`config.mk`:
```
export PLATFORM = asap7
export DESIGN_NAME = adc_serial_capture_flat
export DESIGN_NICKNAME = d
export VERILOG_FILES = /design/src/rtl/adc_pkg.sv /design/src/rtl/adc_serial_capture_if.sv /design/src/rtl/sync_2ff.sv /design/src/rtl/adc_serial_capture.sv /design/src/flat_wrapper.sv
export SDC_FILE = /design/constraint.sdc
export NUM_CORES = 1
export LEC_CHECK = 0
export ABC_AREA = 1
export ABC_CLOCK_PERIOD_IN_PS = 750
export BUFFER_PORTS_ARGS = -buffer_cell BUFx3_ASAP7_75t_R
export CAP_MARGIN = 20
export CORE_AREA = 0.5 0.5 11.9 12.1
export CORNER = TC
export CTS_BUF_LIST = BUFx4_ASAP7_75t_R
export CTS_CLUSTER_DIAMETER = 30
export DETAILED_ROUTE_END_ITERATION = 10
export DIE_AREA = 0 0 12.4 12.6
export MAX_ROUTING_LAYER = M5
export SLEW_MARGIN = 10
export SYNTH_ARGS = -nofsm -noshare
export SYNTH_HDL_FRONTEND = slang
export SYNTH_SLANG_ARGS = --single-unit
```
`constraint.sdc`:
```
# times in ps, capacitances in fF
create_clock -name clk -period 750 [get_ports clk]
set_input_delay 37.5 -clock clk [delete_from_list [all_inputs] [get_ports clk]]
set_output_delay 37.5 -clock clk [all_outputs]
set_load 2 [all_outputs]
```
`src/rtl/adc_pkg.sv`:
```
// Shared types and constants for the serial ADC capture front end.
// Latency: none (declarations only).
// Backpressure: none (declarations only).
//
// Contents: FSM state enum, default frame/data widths, output byte width.
package adc_pkg;

  typedef enum logic [1:0] {
    IDLE,
    FRAME,
    QUIET
  } state_t;

  localparam int FRAME_BITS_DEF = 16;
  localparam int DATA_BITS_DEF  = 12;
  localparam int BYTE_W         = 8;

endpackage

```
`src/rtl/adc_serial_capture_if.sv`:
```
// Bundle of ADC pin and recorder-side signals for adc_serial_capture.
// Latency: none (wiring only).
// Backpressure: none; the recorder paces itself off adc_eoc_out / adc_busy.
//
// master: the capture block (drives ADC pins and recorder outputs).
// slave : the environment (ADC data line and the recorder's trigger).
interface adc_serial_capture_if #(
  parameter int DATA_BITS = adc_pkg::DATA_BITS_DEF
);
  import adc_pkg::*;

  logic                 adc_trigger;
  logic                 adc_sdata;
  logic                 adc_cs_n;
  logic                 adc_sclk;
  logic [DATA_BITS-1:0] adc_sample;
  logic [BYTE_W-1:0]    adc_data;
  logic                 adc_eoc_out;
  logic                 adc_busy;

  modport master (
    input  adc_trigger, adc_sdata,
    output adc_cs_n, adc_sclk, adc_sample, adc_data, adc_eoc_out, adc_busy
  );

  modport slave (
    output adc_trigger, adc_sdata,
    input  adc_cs_n, adc_sclk, adc_sample, adc_data, adc_eoc_out, adc_busy
  );

endinterface

```
`src/rtl/sync_2ff.sv`:
```
// Two-flop synchronizer for asynchronous inputs.
// Latency: 2 clk cycles.
// Backpressure: none.
//
// Ports: clk, rst_n (async, active-low, clears both stages), d (async in), q (synced out).
module sync_2ff #(
  parameter int WIDTH = 1
) (
  input  logic             clk,
  input  logic             rst_n,
  input  logic [WIDTH-1:0] d,
  output logic [WIDTH-1:0] q
);

  logic [WIDTH-1:0] meta;

  always_ff @(posedge clk or negedge rst_n) begin
    if (!rst_n) begin
      meta <= '0;
      q    <= '0;
    end else begin
      meta <= d;
      q    <= meta;
    end
  end

endmodule

```
`src/rtl/adc_serial_capture.sv`:
```
// Runs one cs_n/sclk frame per trigger, shifts in the ADC word, presents sample/byte with an eoc pulse.
// Latency: trigger to eoc = (2*FRAME_BITS+1)*CLK_DIV + QUIET_CYCLES cycles; sample/data update with eoc.
// Backpressure: triggers outside IDLE are dropped (or held as one pending request with ADC_TRIG_PENDING_EN).
//
// Ports: clk, rst_n (async, active-low); bus (master): adc_trigger, adc_sdata in;
//        adc_cs_n, adc_sclk, adc_sample, adc_data, adc_eoc_out, adc_busy out.
// Optional macro: ADC_TRIG_PENDING_EN (remember one trigger seen while busy).
module adc_serial_capture
  import adc_pkg::*;
#(
  parameter int CLK_DIV      = 4,
  parameter int FRAME_BITS   = FRAME_BITS_DEF,
  parameter int DATA_BITS    = DATA_BITS_DEF,
  parameter int QUIET_CYCLES = 2
) (
  input  logic                clk,
  input  logic                rst_n,
  adc_serial_capture_if.master bus
);

  localparam int DW = $clog2(CLK_DIV + 1);
  localparam int EW = $clog2(FRAME_BITS + 1);
  localparam int QW = $clog2(QUIET_CYCLES + 1);

  localparam logic [DW-1:0] DIV_LAST  = DW'(CLK_DIV - 1);
  localparam logic [EW-1:0] EDGE_LAST = EW'(FRAME_BITS);
  localparam logic [QW-1:0] Q_LAST    = QW'(QUIET_CYCLES - 1);

  state_t               state_q, state_d;
  logic [DW-1:0]        div_q, div_d;
  logic [EW-1:0]        edge_q, edge_d;
  logic [QW-1:0]        quiet_q, quiet_d;
  logic                 cs_n_q, cs_n_d;
  logic                 sclk_q, sclk_d;
  logic [DATA_BITS-1:0] shift_q, shift_d;
  logic [DATA_BITS-1:0] sample_q, sample_d;
  logic                 eoc_q, eoc_d;
  logic                 sdata_s;
  logic                 start_req;

  sync_2ff #(.WIDTH(1)) u_sdata_sync (
    .clk   (clk),
    .rst_n (rst_n),
    .d     (bus.adc_sdata),
    .q     (sdata_s)
  );

`ifdef ADC_TRIG_PENDING_EN
  logic pend_q, pend_d;

  // One remembered request; it is consumed in the IDLE cycle where it launches the frame.
  always_comb begin
    pend_d = pend_q;
    if (state_q == IDLE)      pend_d = 1'b0;
    else if (bus.adc_trigger) pend_d = 1'b1;
  end

  always_ff @(posedge clk or negedge rst_n) begin
    if (!rst_n) pend_q <= 1'b0;
    else        pend_q <= pend_d;
  end

  assign start_req = bus.adc_trigger | pend_q;
`else
  assign start_req = bus.adc_trigger;
`endif

  always_comb begin
    state_d  = state_q;
    div_d    = div_q;
    edge_d   = edge_q;
    quiet_d  = quiet_q;
    cs_n_d   = cs_n_q;
    sclk_d   = sclk_q;
    shift_d  = shift_q;
    sample_d = sample_q;
    eoc_d    = 1'b0;

    unique case (state_q)
      IDLE: begin
        if (start_req) begin
          state_d = FRAME;
          cs_n_d  = 1'b0;
          div_d   = '0;
          edge_d  = '0;
        end
      end
      FRAME: begin
        if (div_q == DIV_LAST) begin
          div_d = '0;
          // After the last rising edge sclk has already been high for one
          // half period here: close the frame instead of toggling again.
          if (sclk_q && edge_q == EDGE_LAST) begin
            state_d = QUIET;
            cs_n_d  = 1'b1;
            quiet_d = '0;
          end else begin
            sclk_d = ~sclk_q;
            if (!sclk_q) begin
              // Only the trailing DATA_BITS bits are ever presented, so
              // leading frame bits simply fall off the top.
              shift_d = {shift_q[DATA_BITS-2:0], sdata_s};
              edge_d  = edge_q + EW'(1);
            end
          end
        end else begin
          div_d = div_q + DW'(1);
        end
      end
      QUIET: begin
        if (quiet_q == Q_LAST) state_d = IDLE;
        else                   quiet_d = quiet_q + QW'(1);
      end
      default: state_d = IDLE;
    endcase

    // Registered so the pulse and new data are both visible during the last QUIET cycle.
    if (state_d == QUIET && quiet_d == Q_LAST) begin
      eoc_d    = 1'b1;
      sample_d = shift_d;
    end
  end

  always_ff @(posedge clk or negedge rst_n) begin
    if (!rst_n) begin
      state_q  <= IDLE;
      div_q    <= '0;
      edge_q   <= '0;
      quiet_q  <= '0;
      cs_n_q   <= 1'b1;
      sclk_q   <= 1'b1;
      shift_q  <= '0;
      sample_q <= '0;
      eoc_q    <= 1'b0;
    end else begin
      state_q  <= state_d;
      div_q    <= div_d;
      edge_q   <= edge_d;
      quiet_q  <= quiet_d;
      cs_n_q   <= cs_n_d;
      sclk_q   <= sclk_d;
      shift_q  <= shift_d;
      sample_q <= sample_d;
      eoc_q    <= eoc_d;
    end
  end

  assign bus.adc_cs_n    = cs_n_q;
  assign bus.adc_sclk    = sclk_q;
  assign bus.adc_sample  = sample_q;
  assign bus.adc_data    = sample_q[DATA_BITS-1 -: BYTE_W];
  assign bus.adc_eoc_out = eoc_q;
  assign bus.adc_busy    = (state_q != IDLE);

endmodule

```
`src/flat_wrapper.sv`:
```
// flat-port wrapper written by rule: the top's interface ports become plain ports
module adc_serial_capture_flat import adc_pkg::*;
#(
  parameter int CLK_DIV      = 4,
  parameter int FRAME_BITS   = FRAME_BITS_DEF,
  parameter int DATA_BITS    = DATA_BITS_DEF,
  parameter int QUIET_CYCLES = 2
)
  (clk, rst_n, bus_adc_trigger, bus_adc_sdata, bus_adc_cs_n, bus_adc_sclk, bus_adc_sample, bus_adc_data, bus_adc_eoc_out, bus_adc_busy);
  adc_serial_capture_if #(.DATA_BITS(DATA_BITS)) bus_i ();
  input  logic clk;
  input  logic rst_n;
  input wire logic [$bits(bus_i.adc_trigger)-1:0] bus_adc_trigger;
  input wire logic [$bits(bus_i.adc_sdata)-1:0] bus_adc_sdata;
  output wire logic [$bits(bus_i.adc_cs_n)-1:0] bus_adc_cs_n;
  output wire logic [$bits(bus_i.adc_sclk)-1:0] bus_adc_sclk;
  output wire logic [$bits(bus_i.adc_sample)-1:0] bus_adc_sample;
  output wire logic [$bits(bus_i.adc_data)-1:0] bus_adc_data;
  output wire logic [$bits(bus_i.adc_eoc_out)-1:0] bus_adc_eoc_out;
  output wire logic [$bits(bus_i.adc_busy)-1:0] bus_adc_busy;
  assign bus_i.adc_trigger = bus_adc_trigger;
  assign bus_i.adc_sdata = bus_adc_sdata;
  assign bus_adc_cs_n = bus_i.adc_cs_n;
  assign bus_adc_sclk = bus_i.adc_sclk;
  assign bus_adc_sample = bus_i.adc_sample;
  assign bus_adc_data = bus_i.adc_data;
  assign bus_adc_eoc_out = bus_i.adc_eoc_out;
  assign bus_adc_busy = bus_i.adc_busy;
  adc_serial_capture #(.CLK_DIV(CLK_DIV), .FRAME_BITS(FRAME_BITS), .DATA_BITS(DATA_BITS), .QUIET_CYCLES(QUIET_CYCLES)) u_core (.clk(clk), .rst_n(rst_n), .bus(bus_i));
endmodule
```
==> results of run 1 <==
through the flow:
step | utilization, % | instance area (sq um) | hold slack (ps) | instances | power, mW
floorplan | - | 33.17 | 10.83 | 257 | 0.2173
global placement | 28.62 | 36.80 | 42.14 | 353 | 0.2320
detailed placement | 28.62 | 36.80 | 42.09 | 353 | 0.2334
CTS | 29.32 | 37.70 | 10.92 | 364 | 0.2677
global route | 29.32 | 37.70 | 9.834 | 364 | 0.2773
finish | 29.32 | 37.70 | 9.678 | 364 | 0.2646
sequential cells by signal (all words and copies together), names as in the netlist:
name                      flops
u_core.bus.adc_sample        12
u_core.bus.adc_cs_n           1
u_core.u_sdata_sync.q         1
u_core.u_sdata_sync.meta      1
u_core.state_q                2
u_core.shift_q               12
u_core.bus.adc_eoc_out        1
u_core.edge_q                 5
u_core.quiet_q                2
u_core.bus.adc_sclk           1
u_core.div_q                  3
worst max-delay path: cells and delay by family (launching register included):
family / cells / cell delay (ps)
flops: 1 / 146
buf+inv: 2 / 165
logic make-up after synthesis:
kind of cell	share of synthesized area, %
buffers and inverters	9.838
AOI/OAI and AO/OA	16.80
and+or+nand+nor	23.76
other	0.1392
DFF	49.47
layer usage:
layer,wire length [um],vias up
M1,-,744
M2,200,1042
M3,214,50
M4,29,21
M5,18,0
M6,0,0
M7,0,-
placed cells by master, fill, tap and decap left out:
cell | synthesis | final
OA211x2 | 1 | 1
BUFx3 | 2 | 28
NOR2x2 | 2 | 2
AO21x1 | 6 | 6
OAI21x1 | 20 | 20
NOR2x1 | 20 | 20
BUFx4 | 0 | 5
NAND3x1 | 13 | 13
INVx4 | 1 | 1
OR3x1 | 2 | 2
AND2x2 | 3 | 3
OR2x2 | 1 | 1
NAND2x1 | 28 | 28
DFFASRHQNx1 | 41 | 41
INVx2 | 0 | 3
NOR3x1 | 1 | 1
BUFx2 | 13 | 3
OA21x2 | 2 | 2
TIEHIx1 | 1 | 41
INVx1 | 38 | 38
AND4x1 | 2 | 2
AOI21x1 | 18 | 18
INVx3 | 1 | 1
where the power goes:
part	internal [mW]	switching (mW)	leakage (nW)
Combinational	0.0435	0.0803	17.9
Clock	0.0131	0.0212	0.750
Sequential	0.0819	0.0246	6.81
Total	0.139	0.126	25.4
final cells by class:
cell class / count / area [sq um]
flip-flops and latches: 41 / 15.54
multi-input cells: 119 / 12.74
clock buffers: 5 / 0.5103
clock inverters: 3 / 0.1750
well taps: 84 / 2.449
inverters: 40 / 1.823
tie cells: 41 / 1.793
fillers: 606 / 90.89
repair buffers: 31 / 2.668
timing repair:
action	4_1_cts	5_1_grt
hold buffers	3	0
hold endpoints to repair	25	0
setup buffers	0	0
path summary, 6_finish.rpt:
path / start / endpoint / slack (ps) / cells past startpoint
worst max-delay path: u_core.bus.adc_sclk$_DFFE_PN1P_ / bus_adc_sclk / 340 / 2
worst min-delay path: rst_n / u_core.bus.adc_eoc_out$_DFF_PN0_ / 10 / 2
worst max register to register: u_core.bus.adc_sclk$_DFFE_PN1P_ / u_core.bus.adc_sample[5]$_DFFE_PN0P_ / 395 / 4
worst min register to register: u_core.u_sdata_sync.meta$_DFF_PN0_ / u_core.u_sdata_sync.q$_DFF_PN0_ / 47 / 1
max in group asynchronous: rst_n / u_core.bus.adc_cs_n$_DFFE_PN1P_ / 674 / 2
min in group clk: bus_adc_sdata / u_core.u_sdata_sync.meta$_DFF_PN0_ / 12 / 3
==> impl_metrics.csv, run 1 <==
group,metric,value,unit
grt,grt_util_m3,7.272,%
synthesis,yosysMostFrequentCell,"DFFASRHQNx1",
synthesis,synthCells,217,
die,io_pins,28,
min_path,hp-class,"in -> async",
cells_and_area,drive_gt1_share,17.86,%
clock_tree,cts_resized,0,
die,dieArea,156.2,sq um
clock_tree,cts_tree,"built",
job,maxCapViolations,0,
die,rows,42,
place,portBuffers,27,
route,first_iter_violations,44,
route,via_count,1857,
synthesis,ys.flop_type,"DFFASRHQNx1",
synthesis,netlist_area,31.42,sq um
critical_path,path_max_fanout,17,
grt,grt_use_m2,9.164,%
synthesis,ys_warn_count,1,
synthesis,post_synth.cell_area_avg,0.1448,sq um
place,post-place-ws,392.7,ps
sta,max_slew_margin,36.68,%
cells_and_area,syn_to_final_growth,20.00,%
clock_tree,cts_buffers,5,
sta,setup_ws,339.9,ps
die,initial_core_util,24.43,%
cells_and_area,fin_nets,283,
sta,clock_skew,3.707,ps
grt,grt_start_max_net_pins,42,
place,gp_congestion,0.4988,
synthesis,ys_seq_area_share,49.47,%
place,dp_hpwl,333.4,um
grt,grt_pass1_wl,809,um
synthesis,synth_cell_types,22,
die,die_h,12.60,um
sta,max_freq,2.439,GHz
clock_tree,cts_sinks,41,
synthesis,yosys.area.top_type_share,49.47,%
route,dr.pass1.iters,2,
synthesis,synth_top_area_cell,"DFFASRHQNx1",
sta,setup_viol,0,
clock_tree,path_clk_slew,25,ps
sta,layout_min_cycle_time,410.1,ps
grt,grt.total_usage,5.284,%
grt,first_global_vias,1780,
clock_tree,clk_latency,57,ps
sta,finalHoldViolCount,0,
clock_tree,clk_path_buf_depth,2,
sta,fin_setup_tns,0,ps
status,outcome,"finished clean",
clock_tree,clockRootBuffer,"BUFx4",
grt,grt_overflow,0,
synthesis,synth_common_cells,"41 x DFFASRHQNx1, 38 x INVx1, 28 x NAND2x1",
power,vdd_drop_max,1.244,mV
critical_path,slowest_stage,"DFFASRHQNx1",
die,die_w,12.40,um
critical_path,crit_arrival,373,ps
cells_and_area,num_antenna_cells,0,
route,vias_per_cell,5.102,
power,p_per_area,7019,mW/mm^2
die,design.core.area,128.6,sq um
power,p_leak,25.43,nW
critical_path,crit_path_end_kind,"primary output",
synthesis,async_flop_share,100.0,%
route,ant_nets,0,
critical_path,cp-start-kind,"flop",
sta,slew_violations,0,
sta,rsz0062_at_grt,"false",
grt,top_usage_layer,"M2",
route,routedWlPerCell,1.272,um
sta,worst_pin_slew,202.6,ps
clock_tree,h-tree-depth,2,
critical_path,critPathMaxStageDelay,146,ps
synthesis,yosys_register_bits,41,
synthesis,synthTopCellsByArea,"DFFASRHQNx1 49%, NAND2x1 7.8%, OAI21x1 7.4%",
route,wl,463,um
grt,grt_use_m4,1.764,%
route,drc,0,
critical_path,worstSetupPathType,"reg -> out",
critical_path,critPathRequiredTime,713,ps
critical_path,crit_chain,"INVx1 > BUFx3",
sta,period_share,54.67,%
No activity file was read; power rests on OpenSTA's default activity.
==> run 2, diff against run 1 <==
Settings changed: ABC_AREA 1 to 0, ABC_CLOCK_PERIOD_IN_PS 750 to 430, CORE_AREA 0.5 0.5 11.9 12.1 to 0.5 0.5 11.3 11.5, DIE_AREA 0 0 12.4 12.6 to 0 0 11.8 12.
Clock period 750 ps to 430 ps, I/O delays scaled along.
==> run 2 against run 1 <==
  * Sequential share of layout area is 3.5 points higher
  * Die area is 9.4% lower
  * Critical path depth grew 3
  * Worst setup slack lost 210 ps
  * Power rose by 14%
  * First-iteration DRC count grew 18%
==> impl_metrics.csv, run 2 <==
group,metric,value,unit
cells_and_area,drive_gt1_share,28.17,%
sta,finalHoldViolCount,0,
sta,rsz0062_at_grt,"false",
critical_path,crit_arrival,344,ps
place,gp_congestion,0.5117,
critical_path,cp-start-kind,"flop",
synthesis,synth_compound_area_share,20.66,%
synthesis,synth_top_area_cell,"DFFASRHQNx1",
die,die_h,12,um
critical_path,critPathLaunch,"u_core.state_q[1]$_DFF_PN0_",
clock_tree,path_clk_slew,25,ps
synthesis,synthCells,186,
sta,period_share,70.90,%
place,post-place-ws,122.2,ps
synthesis,ys_seq_area_share,54.92,%
power,p_comb_share,31.3,%
clock_tree,cts_sinks,41,
power,internal-power,189.4,uW
min_path,hp-class,"in -> async",
synthesis,async_flop_share,100.0,%
die,initial_core_util,24.38,%
cells_and_area,layout_common_cells,"41 x DFFASRHQNx1, 41 x TIEHIx1, 29 x BUFx3",
sta,hold_ws,5.061,ps
synthesis,yosys_register_bits,41,
critical_path,path_max_fanout,30,
sta,setup_viol,0,
die,rows,40,
route,dr.pass1.iters,2,
sta,max_slew_margin,67.18,%
synthesis,ys.flop_type,"DFFASRHQNx1",
place,dp_hpwl,287.6,um
synthesis,synthTopCellsByArea,"DFFASRHQNx1 55%, AOI21x1 11%, AO21x1 5.9%",
synthesis,yosysMostFrequentCell,"DFFASRHQNx1",
die,design.core.area,116.1,sq um
synthesis,post_synth.cell_area_avg,0.1522,sq um
clock_tree,clk_path_buf_depth,2,
sta,slew_violations,0,
synthesis,synthXorXnorAreaFrac,1.133,%
clock_tree,clk_latency,57,ps
sta,clock_skew,4.570,ps
power,pwr-share-seq,49.0,%
sta,setup_ws,125.1,ps
critical_path,worstSetupPathType,"reg -> reg",
clock_tree,cts_resized,0,
power,p_sw_share,36.99,%
sta,worst_pin_slew,105.0,ps
cells_and_area,num_antenna_cells,0,
cells_and_area,syn_to_final_growth,22.87,%
power,p_switching,111.2,uW
critical_path,crit_path_end_kind,"flop",
route,vias_per_cell,5.292,
job,maxCapViolations,0,
synthesis,synth_cell_types,25,
cells_and_area,fin_nets,256,
cells_and_area,fin_area,34.77,sq um
critical_path,timing.rr.start,"u_core.state_q[1]$_DFF_PN0_",
synthesis,netlist_area,28.30,sq um
power,clkPwrFrac,19.7,%
clock_tree,clockRootBuffer,"BUFx4",
critical_path,critPathRequiredTime,469,ps
synthesis,yosys.area_share.simple,14.68,%
clock_tree,cts_buffers,5,
critical_path,r2r_cells,5,
grt,grt_pass1_wl,740,um
route,drc,0,
grt,grt_overflow,0,
sta,max_freq,3.280,GHz
clock_tree,h-tree-depth,2,
route,routedWlPerCell,1.310,um
synthesis,synth_common_cells,"41 x DFFASRHQNx1, 26 x AOI21x1, 25 x INVx1",
cells_and_area,final_cells,332,
critical_path,rrSetupSlack,125,ps
critical_path,reg2reg_to,"u_core.edge_q[3]$_DFFE_PN0P_",
status,outcome,"finished clean",
grt,grt_start_max_net_pins,32,
route,wl,435,um
grt,grt.total_usage,5.189,%
synthesis,synthAdderAreaFrac,0,%
die,io_pins,28,
power,vdd_drop_max,2.353,mV
synthesis,ys_warn_count,1,
power,p_leak,25.28,nW
sta,layout_min_cycle_time,304.9,ps
place,portBuffers,27,
route,ant_nets,0,
die,die_w,11.80,um
grt,first_global_vias,1597,
place,place_inst,318,
power,p_per_area,8643,mW/mm^2
route,first_iter_violations,52,
sta,fin_setup_tns,0,ps
synthesis,yosys.area.top_type_share,54.92,%
synthesis,synth_comb_area_leader,"compound AO/OA/AOI/OAI gates",
place,placed_area,33.62,sq um
clock_tree,cts_tree,"built",
critical_path,endpoint,"u_core.edge_q[3]$_DFFE_PN0P_",
route,via_count,1757,
die,dieArea,141.6,sq um
[run 2: worst max-delay path, stage by stage (launching register included)]
cell,delay (ps)
DFFASRHQNx1,94
INVx1,35
OR5x1,51
BUFx3,46
OR3x1,46
AOI21x1,14
[run 2: per-layer routing]
layer,global-route usage [%],wire (um)
M5,0.8850,10
M4,1.519,31
M3,7.114,203
M6,-,0
M2,10.27,190
M7,-,0
[run 2: logic make-up (layout without fill, tap and decap cells)]
family / count (synthesis) / in the layout
AOI/OAI and AO/OA: 55 / 55
and+or+nand+nor: 45 / 45
buffers and inverters: 42 / 68
DFF: 41 / 41
xor gates and xnor gates: 2 / 2
other: 1 / 41
[run 2: how the worst min path moves through the flow]
| stage | to | slack (ps) | depth (start not counted) |
|---|---|---|---|
| after floorplan | u_core.bus.adc_cs_n$_DFFE_PN1P_ | -5 | 0 |
| after global placement | u_core.u_sdata_sync.meta$_DFF_PN0_ | 26 | 1 |
| after detailed placement | u_core.u_sdata_sync.meta$_DFF_PN0_ | 26 | 1 |
| after CTS | u_core.edge_q[1]$_DFFE_PN0P_ | 6 | 4 |
| after global routing | u_core.shift_q[9]$_DFF_PN0_ | 7 | 3 |
| final | u_core.shift_q[9]$_DFF_PN0_ | 5 | 3 |
[run 2: through the flow]
| stage | total power, mW | utilization (%) |
|---|---|---|
| detailed placement | 0.2438 | 28.97 |
| global route | 0.3140 | 29.96 |
| floorplan | 0.2321 | - |
| global placement | 0.2424 | 28.97 |
| finish | 0.3006 | 29.96 |
| CTS | 0.3032 | 29.96 |
[run 2: what timing repair did]
| item | 4_1_cts | 5_1_grt |
|---|---|---|
| endpoints found under the hold margin | 42 | 0 |
| hold buffers | 7 | 0 |
| endpoints found under the setup margin | 0 | 0 |
| setup buffers | 0 | 0 |
[run 2: final cells by class]
cell class,count,area [sq um]
fill,546,81.28
sequential,41,15.54
multi-input combinational,102,10.32
timing repair buffer,36,3.047
tap,80,2.333
tie,41,1.793
inverter,25,1.094
clock buffer,5,0.5103
clock inverter,2,0.1312
[run 2: power by group through the flow]
stage | clock network [mW] | logic (mW) | registers, mW
finish | 0.0591 | 0.0941 | 0.147
detailed placement | 0 | 0.0934 | 0.150
floorplan | 0 | 0.0852 | 0.147
global placement | 0 | 0.0924 | 0.150
CTS | 0.0609 | 0.0947 | 0.148
global route | 0.0642 | 0.0996 | 0.150
==> run 3, diff against run 2 <==
Settings changed: ABC_CLOCK_PERIOD_IN_PS 430 to 290.
Clock period 430 ps to 290 ps, I/O delays scaled along.
==> run 3 against run 2 <==
  * Critical path depth unchanged
  * Sequential share of layout area decreased by 0.85 points
  * Count of clock-buffer cells in the layout unchanged
  * First-iteration DRC count increased by 25%
  * Non-clock buffer count increased by 8
  * Final area increased by 1.9%
  * Core utilization increased by 0.58 points
  * Worst setup slack got worse by 92 ps
  * Global-route usage increased by 0.36 points
  * Critical path type unchanged
  * Highest routed layer unchanged
==> impl_metrics.csv, run 3 (synthesized netlist as in run 2, its figures left out) <==
group,metric,value,unit
clock_tree,cts_resized,0,
sta,rsz0062_at_grt,"false",
critical_path,cp-start-kind,"flop",
die,initial_core_util,24.38,%
route,wl_m2,194,um
sta,slew_violations,0,
critical_path,worstSetupPathType,"reg -> reg",
grt,grt_pass1_wl,794,um
clock_tree,clockRootBuffer,"BUFx4",
status,outcome,"finished clean",
clock_tree,path_clk_slew,24,ps
sta,setup_ws,32.97,ps
power,pwr-share-seq,47.4,%
route,ant_nets,0,
route,dr.pass1.iters,3,
sta,max_freq,3.891,GHz
die,dieArea,141.6,sq um
power,p_leak,26.29,nW
sta,worst_pin_slew,169.0,ps
die,io_pins,28,
power,p_switching,166.1,uW
place,portBuffers,27,
place,gp_congestion,0.5229,
grt,first_global_vias,1713,
die,rows,40,
route,vias_per_cell,5.188,
clock_tree,cts_setup_buffers,0,
route,routedWlPerCell,1.362,um
power,p_comb_share,33.2,%
grt,grt_start_max_net_pins,40,
clock_tree,cts_hold_repair.buffers,10,
cells_and_area,num_antenna_cells,0,
clock_tree,clk_path_buf_depth,2,
die,die_h,12,um
place,dp_hpwl,312.5,um
route,m4WireLength,36,um
min_path,hp-class,"in -> reg",
job,maxCapViolations,0,
power,p_sw_share,36.67,%
critical_path,path_max_fanout,24,
critical_path,crit_arrival,294,ps
power,internal-power,286.8,uW
clock_tree,cts_tree,"built",
sta,max_slew_margin,47.18,%
power,clkPwrFrac,19.4,%
cells_and_area,final_cells,340,
die,die_w,11.80,um
place,place_inst,323,
critical_path,critPathRequiredTime,327,ps
clock_tree,h-tree-depth,2,
place,post-place-ws,32.38,ps
clock_tree,clk_latency,56,ps
route,wl,463,um
clock_tree,cts_sinks,41,
sta,fin_setup_tns,0,ps
route,drc,0,
sta,finalHoldViolCount,0,
grt,grt_overflow,0,
power,p_per_area,12780,mW/mm^2
power,vdd_drop_max,3.465,mV
cells_and_area,layout_common_cells,"41 x DFFASRHQNx1, 41 x TIEHIx1, 34 x BUFx3",
critical_path,crit_path_end_kind,"flop",
route,via_count,1764,
cells_and_area,fin_nets,264,
clock_tree,cts_buffers,5,
sta,clock_skew,3.085,ps
die,design.core.area,116.1,sq um
sta,period_share,88.63,%
grt,grt.total_usage,5.554,%
route,route.m3.wl,225,um
cells_and_area,drive_gt1_share,30.38,%
sta,setup_viol,0,
cells_and_area,syn_to_final_growth,25.24,%
sta,layout_min_cycle_time,257.0,ps
route,first_iter_violations,65,
run 3: power by group through the flow:
| stage | combinational, mW | sequential [mW] | clock (mW) |
|---|---|---|---|
| floorplan | 0.126 | 0.218 | 0 |
| global placement | 0.147 | 0.219 | 0 |
| detailed placement | 0.149 | 0.219 | 0 |
| CTS | 0.151 | 0.215 | 0.0911 |
| global route | 0.159 | 0.218 | 0.0958 |
| finish | 0.150 | 0.215 | 0.0881 |
run 3: routing by layer:
metal	part of all wire (%)	vias to the layer above	global-route usage, %
M7	0	-	-
M6	0	0	-
M5	1.5	0	0.8564
M4	7.8	12	1.691
M3	49	67	7.919
M2	42	983	10.63
M1	-	702	-
run 3: critical path: stages, from the launching register on:
cell and delay (ps):
DFFASRHQNx1 64, OR2x2 29, OR5x1 50, BUFx3 42, AND2x2 35, AOI21x1 12
run 3: worst paths after layout:
check                                              startpoint                            endpoint  slack, ps  cells past startpoint
setup / recovery                  u_core.div_q[0]$_DFFE_PN0P_         u_core.shift_q[2]$_DFF_PN0_         33                      5
hold / removal                                  bus_adc_sdata  u_core.u_sdata_sync.meta$_DFF_PN0_          7                      4
setup reg to reg                  u_core.div_q[0]$_DFFE_PN0P_         u_core.shift_q[2]$_DFF_PN0_         33                      5
hold reg to reg            u_core.u_sdata_sync.meta$_DFF_PN0_     u_core.u_sdata_sync.q$_DFF_PN0_         46                      1
max in group asynchronous                               rst_n        u_core.edge_q[1]$_DFFE_PN0P_        205                      5
min in group asynchronous                               rst_n     u_core.bus.adc_cs_n$_DFFE_PN1P_         12                      5
run 3: metrics by stage:
stage / hold WS (ps) / total power, mW / area [sq um] / util, %
after floorplan: -12.17 / 0.3441 / 30.05 / -
after CTS: 5.123 / 0.4576 / 35.44 / 30.54
after global placement: 19.03 / 0.3656 / 34.06 / 29.35
after detailed placement: 19.12 / 0.3680 / 34.06 / 29.35
after global routing: 4.694 / 0.4728 / 35.44 / 30.54
final: 6.542 / 0.4529 / 35.44 / 30.54
run 3: layout make-up:
| cell class | count | area, sq um |
|---|---|---|
| tie cells | 41 | 1.793 |
| clock inverters | 2 | 0.1458 |
| fillers | 550 | 80.61 |
| inverters | 25 | 1.094 |
| flip-flops and latches | 41 | 15.54 |
| repair buffers | 44 | 3.703 |
| multi-input cells | 102 | 10.32 |
| well taps | 80 | 2.333 |
| clock buffers | 5 | 0.5103 |
